## src/rtl/mem_arbiter.sv

```systemverilog
// rtl/mem_arbiter.sv - IF/DM arbiter in front of a fixed-latency unified word memory
//
// Purpose: grants the single memory port to either the instruction-fetch (IF)
// or the data-memory (DM) requester and sequences each access through
// IDLE -> ISSUE -> WAIT -> RESP. DM wins ties, except that after STARVE_MAX
// consecutive DM grants taken while IF was waiting, IF is granted next.
//
// Ports:
//   clk, reset                      clock (rising edge), async active-high reset
//   if_req/if_addr                  IF read request and word address
//   if_ack/if_rdata                 IF completion pulse and registered read data
//   dm_req/dm_we/dm_addr/dm_wdata   DM request, direction, address, write data
//   dm_ack/dm_rdata                 DM completion pulse and registered read data
//   mem_en/mem_we/mem_addr/mem_wdata  one-cycle memory strobe plus latched command
//   mem_rdata                       memory data, valid MEM_LAT cycles after mem_en
//   busy                            high whenever a transaction is in flight

module mem_arbiter #(
   parameter int ADDR_W     = 30,
   parameter int DATA_W     = 32,
   parameter int MEM_LAT    = 2,
   parameter int STARVE_MAX = 4
) (
   input  logic              clk,
   input  logic              reset,
   input  logic              if_req,
   input  logic [ADDR_W-1:0] if_addr,
   output logic              if_ack,
   output logic [DATA_W-1:0] if_rdata,
   input  logic              dm_req,
   input  logic              dm_we,
   input  logic [ADDR_W-1:0] dm_addr,
   input  logic [DATA_W-1:0] dm_wdata,
   output logic              dm_ack,
   output logic [DATA_W-1:0] dm_rdata,
   output logic              mem_en,
   output logic              mem_we,
   output logic [ADDR_W-1:0] mem_addr,
   output logic [DATA_W-1:0] mem_wdata,
   input  logic [DATA_W-1:0] mem_rdata,
   output logic              busy
);

   localparam int WCNT_W = $clog2(MEM_LAT + 1);
   localparam int SCNT_W = $clog2(STARVE_MAX + 1);
   localparam logic [WCNT_W-1:0] WCNT_LAST = WCNT_W'(MEM_LAT);
   localparam logic [SCNT_W-1:0] SCNT_TOP  = SCNT_W'(STARVE_MAX);

   typedef enum logic [1:0] {
      S_IDLE  = 2'd0,
      S_ISSUE = 2'd1,
      S_WAIT  = 2'd2,
      S_RESP  = 2'd3
   } state_t;

   state_t              state_q, state_d;
   logic                owner_dm_q, owner_dm_d;
   logic                we_q, we_d;
   logic [ADDR_W-1:0]   addr_q, addr_d;
   logic [DATA_W-1:0]   wdata_q, wdata_d;
   logic [WCNT_W-1:0]   wcnt_q, wcnt_d;
   logic [SCNT_W-1:0]   starve_q, starve_d;
   logic                mem_en_q, mem_en_d;
   logic                mem_we_q, mem_we_d;
   logic                if_ack_q, if_ack_d;
   logic                dm_ack_q, dm_ack_d;
   logic [DATA_W-1:0]   if_rdata_q, if_rdata_d;
   logic [DATA_W-1:0]   dm_rdata_q, dm_rdata_d;
   logic                busy_q, busy_d;
   logic                grant_if;

   always_comb begin
      state_d    = state_q;
      owner_dm_d = owner_dm_q;
      we_d       = we_q;
      addr_d     = addr_q;
      wdata_d    = wdata_q;
      wcnt_d     = wcnt_q;
      starve_d   = starve_q;
      if_rdata_d = if_rdata_q;
      dm_rdata_d = dm_rdata_q;
      mem_en_d   = 1'b0;
      mem_we_d   = 1'b0;
      if_ack_d   = 1'b0;
      dm_ack_d   = 1'b0;
      // IF wins when it is the only requester, or when DM has starved it long enough
      grant_if   = if_req && (!dm_req || (starve_q == SCNT_TOP));

      case (state_q)
         S_IDLE: begin
            if (if_req || dm_req) begin
               owner_dm_d = !grant_if;
               we_d       = !grant_if && dm_we;
               addr_d     = grant_if ? if_addr : dm_addr;
               wdata_d    = dm_wdata;
               if (grant_if) begin
                  starve_d = '0;
               end else if (if_req && (starve_q != SCNT_TOP)) begin
                  starve_d = starve_q + 1'b1;
               end
               // strobe is registered so it lines up with the ISSUE cycle
               mem_en_d = 1'b1;
               mem_we_d = !grant_if && dm_we;
               state_d  = S_ISSUE;
            end
         end
         S_ISSUE: begin
            wcnt_d  = WCNT_W'(1);
            state_d = S_WAIT;
         end
         S_WAIT: begin
            if (wcnt_q == WCNT_LAST) begin
               if (!we_q) begin
                  if (owner_dm_q) begin
                     dm_rdata_d = mem_rdata;
                  end else begin
                     if_rdata_d = mem_rdata;
                  end
               end
               // ack is registered so it appears during RESP
               if_ack_d = !owner_dm_q;
               dm_ack_d = owner_dm_q;
               state_d  = S_RESP;
            end else begin
               wcnt_d = wcnt_q + 1'b1;
            end
         end
         S_RESP: begin
            state_d = S_IDLE;
         end
         default: begin
            state_d = S_IDLE;
         end
      endcase

      busy_d = (state_d != S_IDLE);
   end

   always_ff @(posedge clk or posedge reset) begin
      if (reset) begin
         state_q    <= S_IDLE;
         owner_dm_q <= 1'b0;
         we_q       <= 1'b0;
         addr_q     <= '0;
         wdata_q    <= '0;
         wcnt_q     <= '0;
         starve_q   <= '0;
         mem_en_q   <= 1'b0;
         mem_we_q   <= 1'b0;
         if_ack_q   <= 1'b0;
         dm_ack_q   <= 1'b0;
         if_rdata_q <= '0;
         dm_rdata_q <= '0;
         busy_q     <= 1'b0;
      end else begin
         state_q    <= state_d;
         owner_dm_q <= owner_dm_d;
         we_q       <= we_d;
         addr_q     <= addr_d;
         wdata_q    <= wdata_d;
         wcnt_q     <= wcnt_d;
         starve_q   <= starve_d;
         mem_en_q   <= mem_en_d;
         mem_we_q   <= mem_we_d;
         if_ack_q   <= if_ack_d;
         dm_ack_q   <= dm_ack_d;
         if_rdata_q <= if_rdata_d;
         dm_rdata_q <= dm_rdata_d;
         busy_q     <= busy_d;
      end
   end

   // latched command registers drive the memory bus and hold it through IDLE
   assign mem_addr  = addr_q;
   assign mem_wdata = wdata_q;
   assign mem_en    = mem_en_q;
   assign mem_we    = mem_we_q;
   assign if_ack    = if_ack_q;
   assign dm_ack    = dm_ack_q;
   assign if_rdata  = if_rdata_q;
   assign dm_rdata  = dm_rdata_q;
   assign busy      = busy_q;

endmodule
```

## config.mk

```make
export PLATFORM = asap7
export DESIGN_NAME = mem_arbiter
export DESIGN_NICKNAME = d
export VERILOG_FILES = /design/src/rtl/mem_arbiter.sv
export SDC_FILE = /design/constraint.sdc
export NUM_CORES = 1
export LEC_CHECK = 0
export BUFFER_PORTS_ARGS = -buffer_cell BUFx3_ASAP7_75t_R
export CAP_MARGIN = 20
export CORE_UTILIZATION = 50
export CORNER = BC
export DETAILED_ROUTE_END_ITERATION = 8
export PLACE_DENSITY = 0.86
export SKIP_LAST_GASP = 1
export SYNTH_ARGS = -nofsm -noshare
export SYNTH_HDL_FRONTEND = slang
export SYNTH_SLANG_ARGS = --single-unit
```

## constraint.sdc

```tcl
# times in ps, capacitances in fF
create_clock -name clk -period 650 [get_ports clk]
set_input_delay 0 -clock clk [delete_from_list [all_inputs] [get_ports clk]]
set_output_delay 0 -clock clk [all_outputs]
set_load 10 [all_outputs]
```

==> key figures, run 1 <==
Timing
  – Fmax: ~3.3 GHz
  – Clock Skews: 4.04 ps
  – RSZ-0062 raised after global routing: no
  – Final critical-path required period: about 300 ps
  – Worst Tran Pin Value: roughly 230 ps
  – Final hold violation count: 1
  – Min Hold Slack: -15.6 ps
  – Setup TNS: 0 ps
  – Tcrit/Tclk final: between 40% and 50%
  – Slew HR: between 20% and 30%
  – Finish-stage setup viols: 0
  – Fin. max-slew vios: 0

Yosys
  – Synth top area cells: DFFASRHQNx1 (55%), OA21x2 (11%), INVx1 (7.8%), NAND2x1 (6.1%), OA22x2 (4.5%)
  – Post-synthesis sequential element count: 140
  – Primary FF master, synth: DFFASRHQNx1
  – Register area share after synthesis: between 50% and 60%
  – Cells after Synth: 670
  – Cell taking the most area after synthesis: DFFASRHQNx1
  – Post-synthesis area per instance: roughly 0.14 sq um
  – Netlist cell types: 26
  – Synthesis Warnings: 1
  – Synthesized area: approximately 97 sq um
  – Ys async rst share: between 90% and 100%
  – Synth top area share: a little over half

Worst hold path
  – HP Start: dm_addr[7]
  – Worst hold stages: 5
  – Hold endpoint: mem_addr[7]$_DFFE_PP0P_
  – Hold Path Class: in -> reg

CTS
  – CTS Hold Bufs: approximately 230
  – Clk Latency, worst-skew pair: between 60 and 70 ps
  – Clock Path Buffers: 2
  – Cells resized by post-CTS repair: 0
  – Post-CTS Setup Bufs: 0
  – CTS tree: built
  – Total CTS buffers: 17
  – H-tree Lvls: 4
  – Clock transition at path regs: 14 ps
  – Sink Count: 140
  – Root Buffer: BUFx4

Floorplan
  – Die Wd: approximately 16 um
  – Die height: around 16 um
  – Core area: roughly 190 sq um
  – Initial core utilization: about half
  – Io pins: 260
  – Number of core rows: approximately 50
  – Die area: between 200 and 300 sq um

Layout
  – Area growth syn-to-layout: 73.1%
  – Leading cell type in the layout, fill and taps excluded: BUFx2
  – Share of cells above drive strength 1: ~62%
  – Total inserted antenna cells: 0
  – Final Net Count: 1,697
  – Commonest non-fill, non-tap cells in the layout: BUFx2 (517), BUFx3 (261), INVx1 (171), DFFASRHQNx1 (140), TIEHIx1 (140)
  – Final Util: approximately 88%
  – Final instance area: about 170 sq um

Route
  – Final wirelength: 3.86 mm
  – M4 WL post-DR: roughly 560 um
  – DRC Markers: 0
  – Vias/cell: approximately 6.3
  – TritonRoute pass-1 iters: 4
  – Post-DRT Antenna Nets: 0
  – M3 WL: between 2 and 2.5 mm
  – M2 wire length: around 960 um
  – Iteration-0 DRC Markers: slightly above 200
  – Drt wl/cell: around 2.3 um
  – Vias: 10,700

Setup path
  – Worst r2r path cells: 5
  – Max incr delay on CP: 111 ps
  – Crit path buf inv count: 1
  – Worst Path Required: 697 ps
  – Slowest CP cell: OR5x2
  – Crit path kind: reg -> reg
  – Startpoint class of the critical path: flop
  – Reg-to-reg slack, setup: around 350 ps
  – Reg2reg end: dm_rdata[19]$_DFFE_PP0P_
  – Crit-path cells: NAND2x2 > OR5x2 > NAND2x1 > OA21x2 > BUFx2
  – CP max FO: 64
  – Worst r2r src: state_q[0]$_DFF_PP0_
  – Cell family with most CP delay: simple AND/OR/NAND/NOR gates
  – CP Capture Type: flop
  – Worst path arrival time: 349 ps

Power
  – Pwr/cell area: approximately 16,000 nW/um^2
  – Final Power: 2.71 mW
  – Leakage: a little under 90 nW
  – Peak supply drop: around 4.7 mV

Global route
  – Largest net degree at the start of global routing: 68
  – Tot GR Track Use: about 13%
  – GRT Residual Overflow: 0
  – First-pass GRT wire length: a little over 4 mm
  – Vias in the first global route: 8,257

Status
  – Violations in the final reports: hold timing
  – Status: finished, violations left

Place
  – # port buffers: between 200 and 300
  – DP Wirelength: ~1.5 mm
  – Final Wtd Congestion: approximately 0.57
  – Placed Area: about 120 sq um

Job
  – MaxCap Viol Count: 0
[worst register-to-register path, delay by kind of cell (launching register included)]
family	cells	stage delay, ps
simple gates	3	185
buf+inv	1	15
compound gates	1	21
flops	1	67
[cell families after synthesis]
logic type	share of synthesized area, %
AOI/OAI and AO/OA	18.9
buffers and inverters	12.3
other	0.0452
and+or+nand+nor	13.5
xor gates and xnor gates	0.332
DFF	54.9
[through the flow]
stage          std cells  setup WS, ps
6_report            1683           349
4_1_cts             1402           364
3_5_place_dp        1136           380
3_3_place_gp        1135           384
5_1_grt             1683           344
2_1_floorplan        809           389
[layer usage]
| layer | GRT usage, % | vias up | part of all wire, % |
|---|---|---|---|
| M1 | - | 3688 | - |
| M7 | 0 | - | 0 |
| M5 | 4.57 | 0 | 8.2 |
| M3 | 26.6 | 1251 | 52 |
| M2 | 24.0 | 5459 | 25 |
| M6 | 0 | 0 | 0 |
| M4 | 7.13 | 279 | 14 |
[cell usage after synthesis, types with 2 or more instances]
library cell  count
BUFx6f            3
DFFASRHQNx1     140
BUFx12f           6
AND2x2            4
OA22x2           30
OR3x1             2
INVx1           173
OR5x1             2
AND3x1            3
OR4x1             2
AO21x1           33
NOR2x1           32
OA21x2          100
BUFx2             9
BUFx3            19
NAND2x1          67
OR2x2            33
AO32x1            2
OAI21x1           3
[worst max-delay path by stage]
stage	depth (start not counted)	startpoint	slack [ps]	to
after detailed placement	4	state_q[0]$_DFF_PP0_	380	dm_rdata[4]$_DFFE_PP0P_
after global routing	5	state_q[0]$_DFF_PP0_	344	dm_rdata[19]$_DFFE_PP0P_
final	5	state_q[0]$_DFF_PP0_	349	dm_rdata[19]$_DFFE_PP0P_
after floorplan	1	reset	389	busy$_DFF_PP0_
after global placement	4	state_q[0]$_DFF_PP0_	384	dm_rdata[4]$_DFFE_PP0P_
after CTS	5	state_q[0]$_DFF_PP0_	364	dm_rdata[5]$_DFFE_PP0P_
[registers in the layout, indices dropped and copies added, names as in the netlist]
register,count
we_q,1
state_q,2
if_ack,1
mem_addr,30
wcnt_q,2
mem_en,1
starve_q,3
mem_we,1
busy,1
mem_wdata,32
owner_dm_q,1
dm_rdata,32
if_rdata,32
dm_ack,1
[power by group]
part / leakage (nW) / internal (mW) / switching [mW] / total, mW
Combinational: 67.2 / 0.709 / 0.980 / 1.69
Clock: 4.51 / 0.180 / 0.147 / 0.327
Sequential: 16.9 / 0.581 / 0.116 / 0.697
Total: 88.6 / 1.47 / 1.24 / 2.71
[area by class of cell]
class,instances,area (sq um)
clock buffers,21,3.98
clock inverters,11,1.21
fillers,557,23.7
inverters,173,7.61
multi-input cells,319,31.8
flip-flops and latches,140,53.1
well taps,102,2.97
tie cells,140,6.12
repair buffers,777,60.7
(Power assumes the default switching activity.)
==> run 2: changes to the inputs <==
ABC_AREA = 1   (was not set)
PLACE_DENSITY = 0.84   (was 0.86)
clock period = 290 ps   (was 650 ps; I/O delays follow)
==> key figures, run 2 <==
Timing
  – Fin. max-slew vios: 0
  – Slew HR: ~56%
  – Final hold violation count: 22
  – Setup TNS: 0 ps
  – Tcrit/Tclk final: a little under 90%
  – Finish-stage setup viols: 0
  – Clock Skews: 3.02 ps
  – RSZ-0062 raised after global routing: no
  – Worst Tran Pin Value: 141 ps
  – Fmax: between 3 and 4 GHz
  – Min Hold Slack: -13.9 ps
  – Final critical-path required period: around 250 ps

Route
  – M3 WL: approximately 2.1 mm
  – Drt wl/cell: 2.16 um
  – TritonRoute pass-1 iters: 4
  – Vias: 11,500
  – Post-DRT Antenna Nets: 0
  – M4 WL post-DR: 492 um
  – DRC Markers: 0
  – Vias/cell: 6.35
  – M2 wire length: between 1 and 1.5 mm
  – Iteration-0 DRC Markers: roughly 250
  – Final wirelength: around 4 mm

Floorplan
  – Core area: 217 sq um
  – Number of core rows: 54
  – Die area: 285 sq um
  – Initial core utilization: between 50% and 60%
  – Die Wd: approximately 17 um
  – Die height: 16.9 um
  – Io pins: 260

Yosys
  – Primary FF master, synth: DFFASRHQNx1
  – Post-synth top cells: DFFASRHQNx1 (140), INVx1 (139), NAND3x1 (94), NAND2x1 (77), OAI21x1 (70)
  – Cells after Synth: 747
  – Most frequent cell after synthesis: DFFASRHQNx1
  – Post-synthesis area per instance: 0.148 sq um
  – Register area share after synthesis: a little under half
  – Cell taking the most area after synthesis: DFFASRHQNx1
  – Synthesized area: around 110 sq um
  – Netlist cell types: 23
  – Synthesis Warnings: 1
  – Synth top area cells: DFFASRHQNx1 (48%), NAND3x1 (14%), OAI21x1 (7.4%), AOI21x1 (6.3%), NAND2x1 (6.1%)
  – Synth top area share: around 48%
  – Ys async rst share: 100%
  – Post-synthesis sequential element count: 140

Worst hold path
  – Hold Path Class: in -> reg

Setup path
  – CP max FO: 26
  – Startpoint class of the critical path: flop
  – Crit path kind: reg -> reg
  – Worst path most repeated cell: BUFx2
  – CP Capture Type: flop
  – Max incr delay on CP: between 50 and 60 ps
  – Worst path arrival time: ~300 ps
  – Slowest CP cell: DFFASRHQNx1
  – Worst Path Required: roughly 340 ps
  – Crit-path cells: NAND2x1 > OAI21x1 > NAND2x1 > BUFx6f > AOI21x1 > BUFx2 > AOI21x1 > BUFx2 > BUFx2

Power
  – Peak supply drop: 12.8 mV
  – Pwr/cell area: between 30,000 and 40,000 nW/um^2
  – Leakage: 102 nW

Global route
  – First-pass GRT wire length: 4.50 mm
  – Largest net degree at the start of global routing: 65
  – GRT Residual Overflow: 0
  – Tot GR Track Use: 12.3%
  – Vias in the first global route: around 9,000

CTS
  – Root Buffer: BUFx4
  – Total CTS buffers: 17
  – Clock transition at path regs: about 15 ps
  – CTS tree: built
  – Clk Latency, worst-skew pair: between 60 and 70 ps
  – H-tree Lvls: 4
  – Sink Count: 140
  – Clock Path Buffers: 2

Layout
  – Area growth syn-to-layout: 68.1%
  – Final Util: 86.0%
  – Leading cell type in the layout, fill and taps excluded: BUFx2
  – Share of cells above drive strength 1: between 50% and 60%
  – Commonest non-fill, non-tap cells in the layout: BUFx2 (557), BUFx3 (266), DFFASRHQNx1 (140), TIEHIx1 (140), INVx1 (137)
  – Total inserted antenna cells: 0
  – Number of fill cells: approximately 670
  – Final Net Count: about 1,800

Job
  – MaxCap Viol Count: 0

Place
  – # port buffers: about 260
  – DP Wirelength: roughly 1.8 mm
  – Final Wtd Congestion: around 0.56

Status
  – Status: finished, violations left
  – Violations in the final reports: hold timing
[run 2: changes by cell type after synthesis, sizes merged, moves of 13 or more]
cell   change
OR2       -33
BUF       +13
AOI21     +60
AND2      +59
NAND3     +93
OA21     -100
INV       -30
NOR2      -25
OA22      -30
OAI21     +67
[run 2: cell families (layout without fill, tap and decap cells)]
kind of cell	after synthesis	in the layout	share of synthesized area, %
compound gates	167	167	16.7
xor+xnor	2	2	0.289
buf+inv	193	1006	9.51
flops	140	140	47.9
other cells	1	140	0.0395
simple gates	244	244	25.6
[run 2: area by class of cell]
| type | instances | area [sq um] | share of cell area [%] |
|---|---|---|---|
| tie | 140 | 6.12 | 3.29 |
| clock inverter | 8 | 0.656 | 0.352 |
| sequential | 140 | 53.1 | 28.5 |
| multi-input combinational | 413 | 47.2 | 25.3 |
| tap | 108 | 3.15 | 1.69 |
| clock buffer | 24 | 4.61 | 2.47 |
| timing repair buffer | 831 | 65.1 | 35.0 |
| inverter | 143 | 6.37 | 3.42 |
[run 2: metal layers]
| layer | global-route usage [%] | part of all wire (%) | up-vias |
|---|---|---|---|
| M1 | - | - | 4060 |
| M2 | 24.9 | 27 | 6004 |
| M3 | 26.3 | 55 | 1176 |
| M4 | 4.77 | 13 | 228 |
| M5 | 4.24 | 5.6 | 0 |
| M6 | 0 | 0 | 0 |
| M7 | 0 | 0 | - |
[run 2: path summary, 6_finish.rpt]
check / cells past startpoint / slack, ps / to / startpoint
min: 5 / -14 / mem_wdata[22]$_DFFE_PP0P_ / dm_wdata[22]
max: 9 / 35 / mem_addr[4]$_DFFE_PP0P_ / starve_q[0]$_DFFE_PP0P_
max reg2reg: 9 / 35 / mem_addr[4]$_DFFE_PP0P_ / starve_q[0]$_DFFE_PP0P_
min in group asynchronous: 6 / 8 / mem_addr[18]$_DFFE_PP0P_ / reset
min reg2reg: 3 / 45 / dm_rdata[12]$_DFFE_PP0P_ / dm_rdata[12]$_DFFE_PP0P_
max in group asynchronous: 7 / 199 / mem_wdata[28]$_DFFE_PP0P_ / reset
[run 2: critical path: cells and delay by family, from the launching register on]
family | cells | cell delay (ps)
and+or+nand+nor | 2 | 53
buffers and inverters | 4 | 78
DFF | 1 | 58
AOI/OAI and AO/OA | 3 | 35
[run 2: through the flow]
step | total power, mW | std cells | area (sq um) | setup slack (ps)
global placement | 4.76 | 1219 | 140 | 82.6
floorplan | 4.08 | 886 | 117 | 28.6
global route | 6.38 | 1807 | 186 | 29.9
detailed placement | 4.79 | 1219 | 140 | 80.5
CTS | 5.87 | 1504 | 164 | 64.8
finish | 6.26 | 1807 | 186 | 35.1
[run 2: report_power, final]
part	switching, mW	internal (mW)	total, mW
clock	0.312	0.452	0.764
sequential	0.181	1.28	1.46
combinational	2.56	1.48	4.04
[run 2: timing repair]
action	4_1_cts	5_1_grt
hold buffers	253	303
gates resized for setup	0	0
hold endpoints to repair	188	178
setup buffers	0	0
endpoints found under the setup margin	0	0
==> run 3: changes to the inputs <==
HOLD_SLACK_MARGIN = 12.0   (was not set)
==> key figures, run 3 (synthesis gave the netlist of run 2 again) <==
CTS
  – Clock transition at path regs: around 14 ps
  – Post-CTS Setup Bufs: 0
  – CTS Hold Bufs: around 250
  – CTS tree: built
  – Cells resized by post-CTS repair: 0
  – Root Buffer: BUFx4
  – Total CTS buffers: 17
  – Sink Count: 140
  – Clk Latency, worst-skew pair: slightly above 60 ps
  – H-tree Lvls: 4
  – Clock Path Buffers: 2

Layout
  – Final Net Count: between 1,500 and 2,000
  – Commonest non-fill, non-tap cells in the layout: BUFx2 (553), BUFx3 (266), DFFASRHQNx1 (140), TIEHIx1 (140), INVx1 (137)
  – Share of cells above drive strength 1: between 50% and 60%
  – Number of fill cells: 680
  – Final Util: 85.9%
  – Total inserted antenna cells: 0
  – Area growth syn-to-layout: 67.8%
  – Register area: ~53 sq um
  – Leading cell type in the layout, fill and taps excluded: BUFx2
  – Non-Filler Instances: 1,803
  – Multi-input combinational cell area: approximately 47 sq um

Route
  – Vias/cell: roughly 6.4
  – Vias: 11,500
  – Post-DRT Antenna Nets: 0
  – Final wirelength: between 3 and 4 mm
  – DRC Markers: 0
  – Iteration-0 DRC Markers: 190
  – Drt wl/cell: 2.20 um
  – TritonRoute pass-1 iters: 4

Global route
  – Tot GR Track Use: approximately 12%
  – GRT Residual Overflow: 0
  – Vias in the first global route: between 9,000 and 10,000
  – Largest net degree at the start of global routing: between 60 and 70
  – First-pass GRT wire length: between 4 and 5 mm

Timing
  – Setup TNS: 0 ps
  – Fmax: between 3 and 4 GHz
  – Finish-stage setup viols: 0
  – Slew HR: 37.2%
  – Worst Tran Pin Value: between 200 and 250 ps
  – Clock Skews: around 2.8 ps
  – Final hold violation count: 44
  – Final critical-path required period: between 200 and 300 ps
  – Min Hold Slack: -29.5 ps
  – RSZ-0062 raised after global routing: no
  – Tcrit/Tclk final: around nine tenths
  – Fin. max-slew vios: 0

Place
  – Cell count after placement: around 1,200
  – Final Wtd Congestion: ~0.56
  – DP Wirelength: roughly 1.8 mm
  – # port buffers: 259

Setup path
  – Worst r2r path cells: 10
  – Crit path kind: reg -> reg
  – Critical Path Source: starve_q[0]$_DFFE_PP0P_
  – Reg-to-reg slack, setup: 27 ps
  – Worst path arrival time: 311 ps
  – Reg2reg end: mem_addr[4]$_DFFE_PP0P_
  – Worst r2r src: starve_q[0]$_DFFE_PP0P_
  – Startpoint class of the critical path: flop
  – CP Capture Type: flop
  – Critical Path End: mem_addr[4]$_DFFE_PP0P_
  – CP max FO: 26
  – Worst Path Required: approximately 340 ps

Power
  – Pwr/cell area: 34,000 nW/um^2
  – Peak supply drop: ~12 mV
  – Leakage: 102 nW

Status
  – Violations in the final reports: hold timing
  – Status: finished, violations left

Floorplan
  – Die Wd: 16.9 um
  – Die area: roughly 290 sq um
  – Core area: 217 sq um
  – Number of core rows: 54
  – Io pins: 260
  – Die height: between 15 and 20 um
  – Initial core utilization: 51.2%

Job
  – MaxCap Viol Count: 0

Worst hold path
  – Hold Path Class: in -> reg
[run 3: changes by cell type in the layout (fill, tap and decap cells not counted), sizes merged]
| cell | previous run | this run |
|---|---|---|
| BUF | 855 | 851 |
[run 3: final cells by class]
type / instances / area share, %
clock inverters: 8 / 0.353
well taps: 108 / 1.69
inverters: 143 / 3.43
flip-flops and latches: 140 / 28.5
repair buffers: 827 / 34.9
clock buffers: 24 / 2.48
multi-input cells: 413 / 25.4
tie cells: 140 / 3.29
[run 3: how the worst min path moves through the flow]
stage                  start                         to  cells past startpoint
6_report          if_addr[8]    mem_addr[8]$_DFFE_PP0P_                      4
5_1_grt           if_addr[6]    mem_addr[6]$_DFFE_PP0P_                      4
4_1_cts        mem_rdata[11]   if_rdata[11]$_DFFE_PP0P_                      3
3_5_place_dp    dm_wdata[13]  mem_wdata[13]$_DFFE_PP0P_                      2
3_3_place_gp    dm_wdata[13]  mem_wdata[13]$_DFFE_PP0P_                      2
2_1_floorplan         dm_req    starve_q[2]$_DFFE_PP0P_                      2
[run 3: critical path: stages (launching register included)]
cell and delay, ps:
DFFASRHQNx1 58, NAND2x1 19, OAI21x1 11, NAND2x1 33, BUFx6f 30, AOI21x1 11
BUFx2 20, AOI21x1 11, BUFx2 15, BUFx2 13, BUFx2 13
[run 3: report_power, final]
group / total [mW] / internal (mW) / switching (mW)
Combinational: 4.10 / 1.52 / 2.58
Clock: 0.761 / 0.452 / 0.309
Sequential: 1.46 / 1.28 / 0.182
[run 3: metal layers]
layer | vias to the layer above | track usage, % | routed length [um]
M1 | 4052 | - | -
M7 | - | 0 | 1
M2 | 6079 | 24.9 | 1060
M6 | 2 | 0 | 0
M4 | 210 | 4.77 | 493
M3 | 1150 | 26.3 | 2190
M5 | 2 | 4.24 | 221
[run 3: per-stage QoR]
step	total power, mW	setup slack (ps)	instance area, sq um	hold WS, ps
CTS	5.87	64.8	164	-44.6
global placement	4.76	82.6	140	13.8
global route	6.45	26.0	186	-31.3
detailed placement	4.79	80.5	140	14.0
finish	6.33	27.2	186	-29.5
floorplan	4.08	28.6	117	-0.464
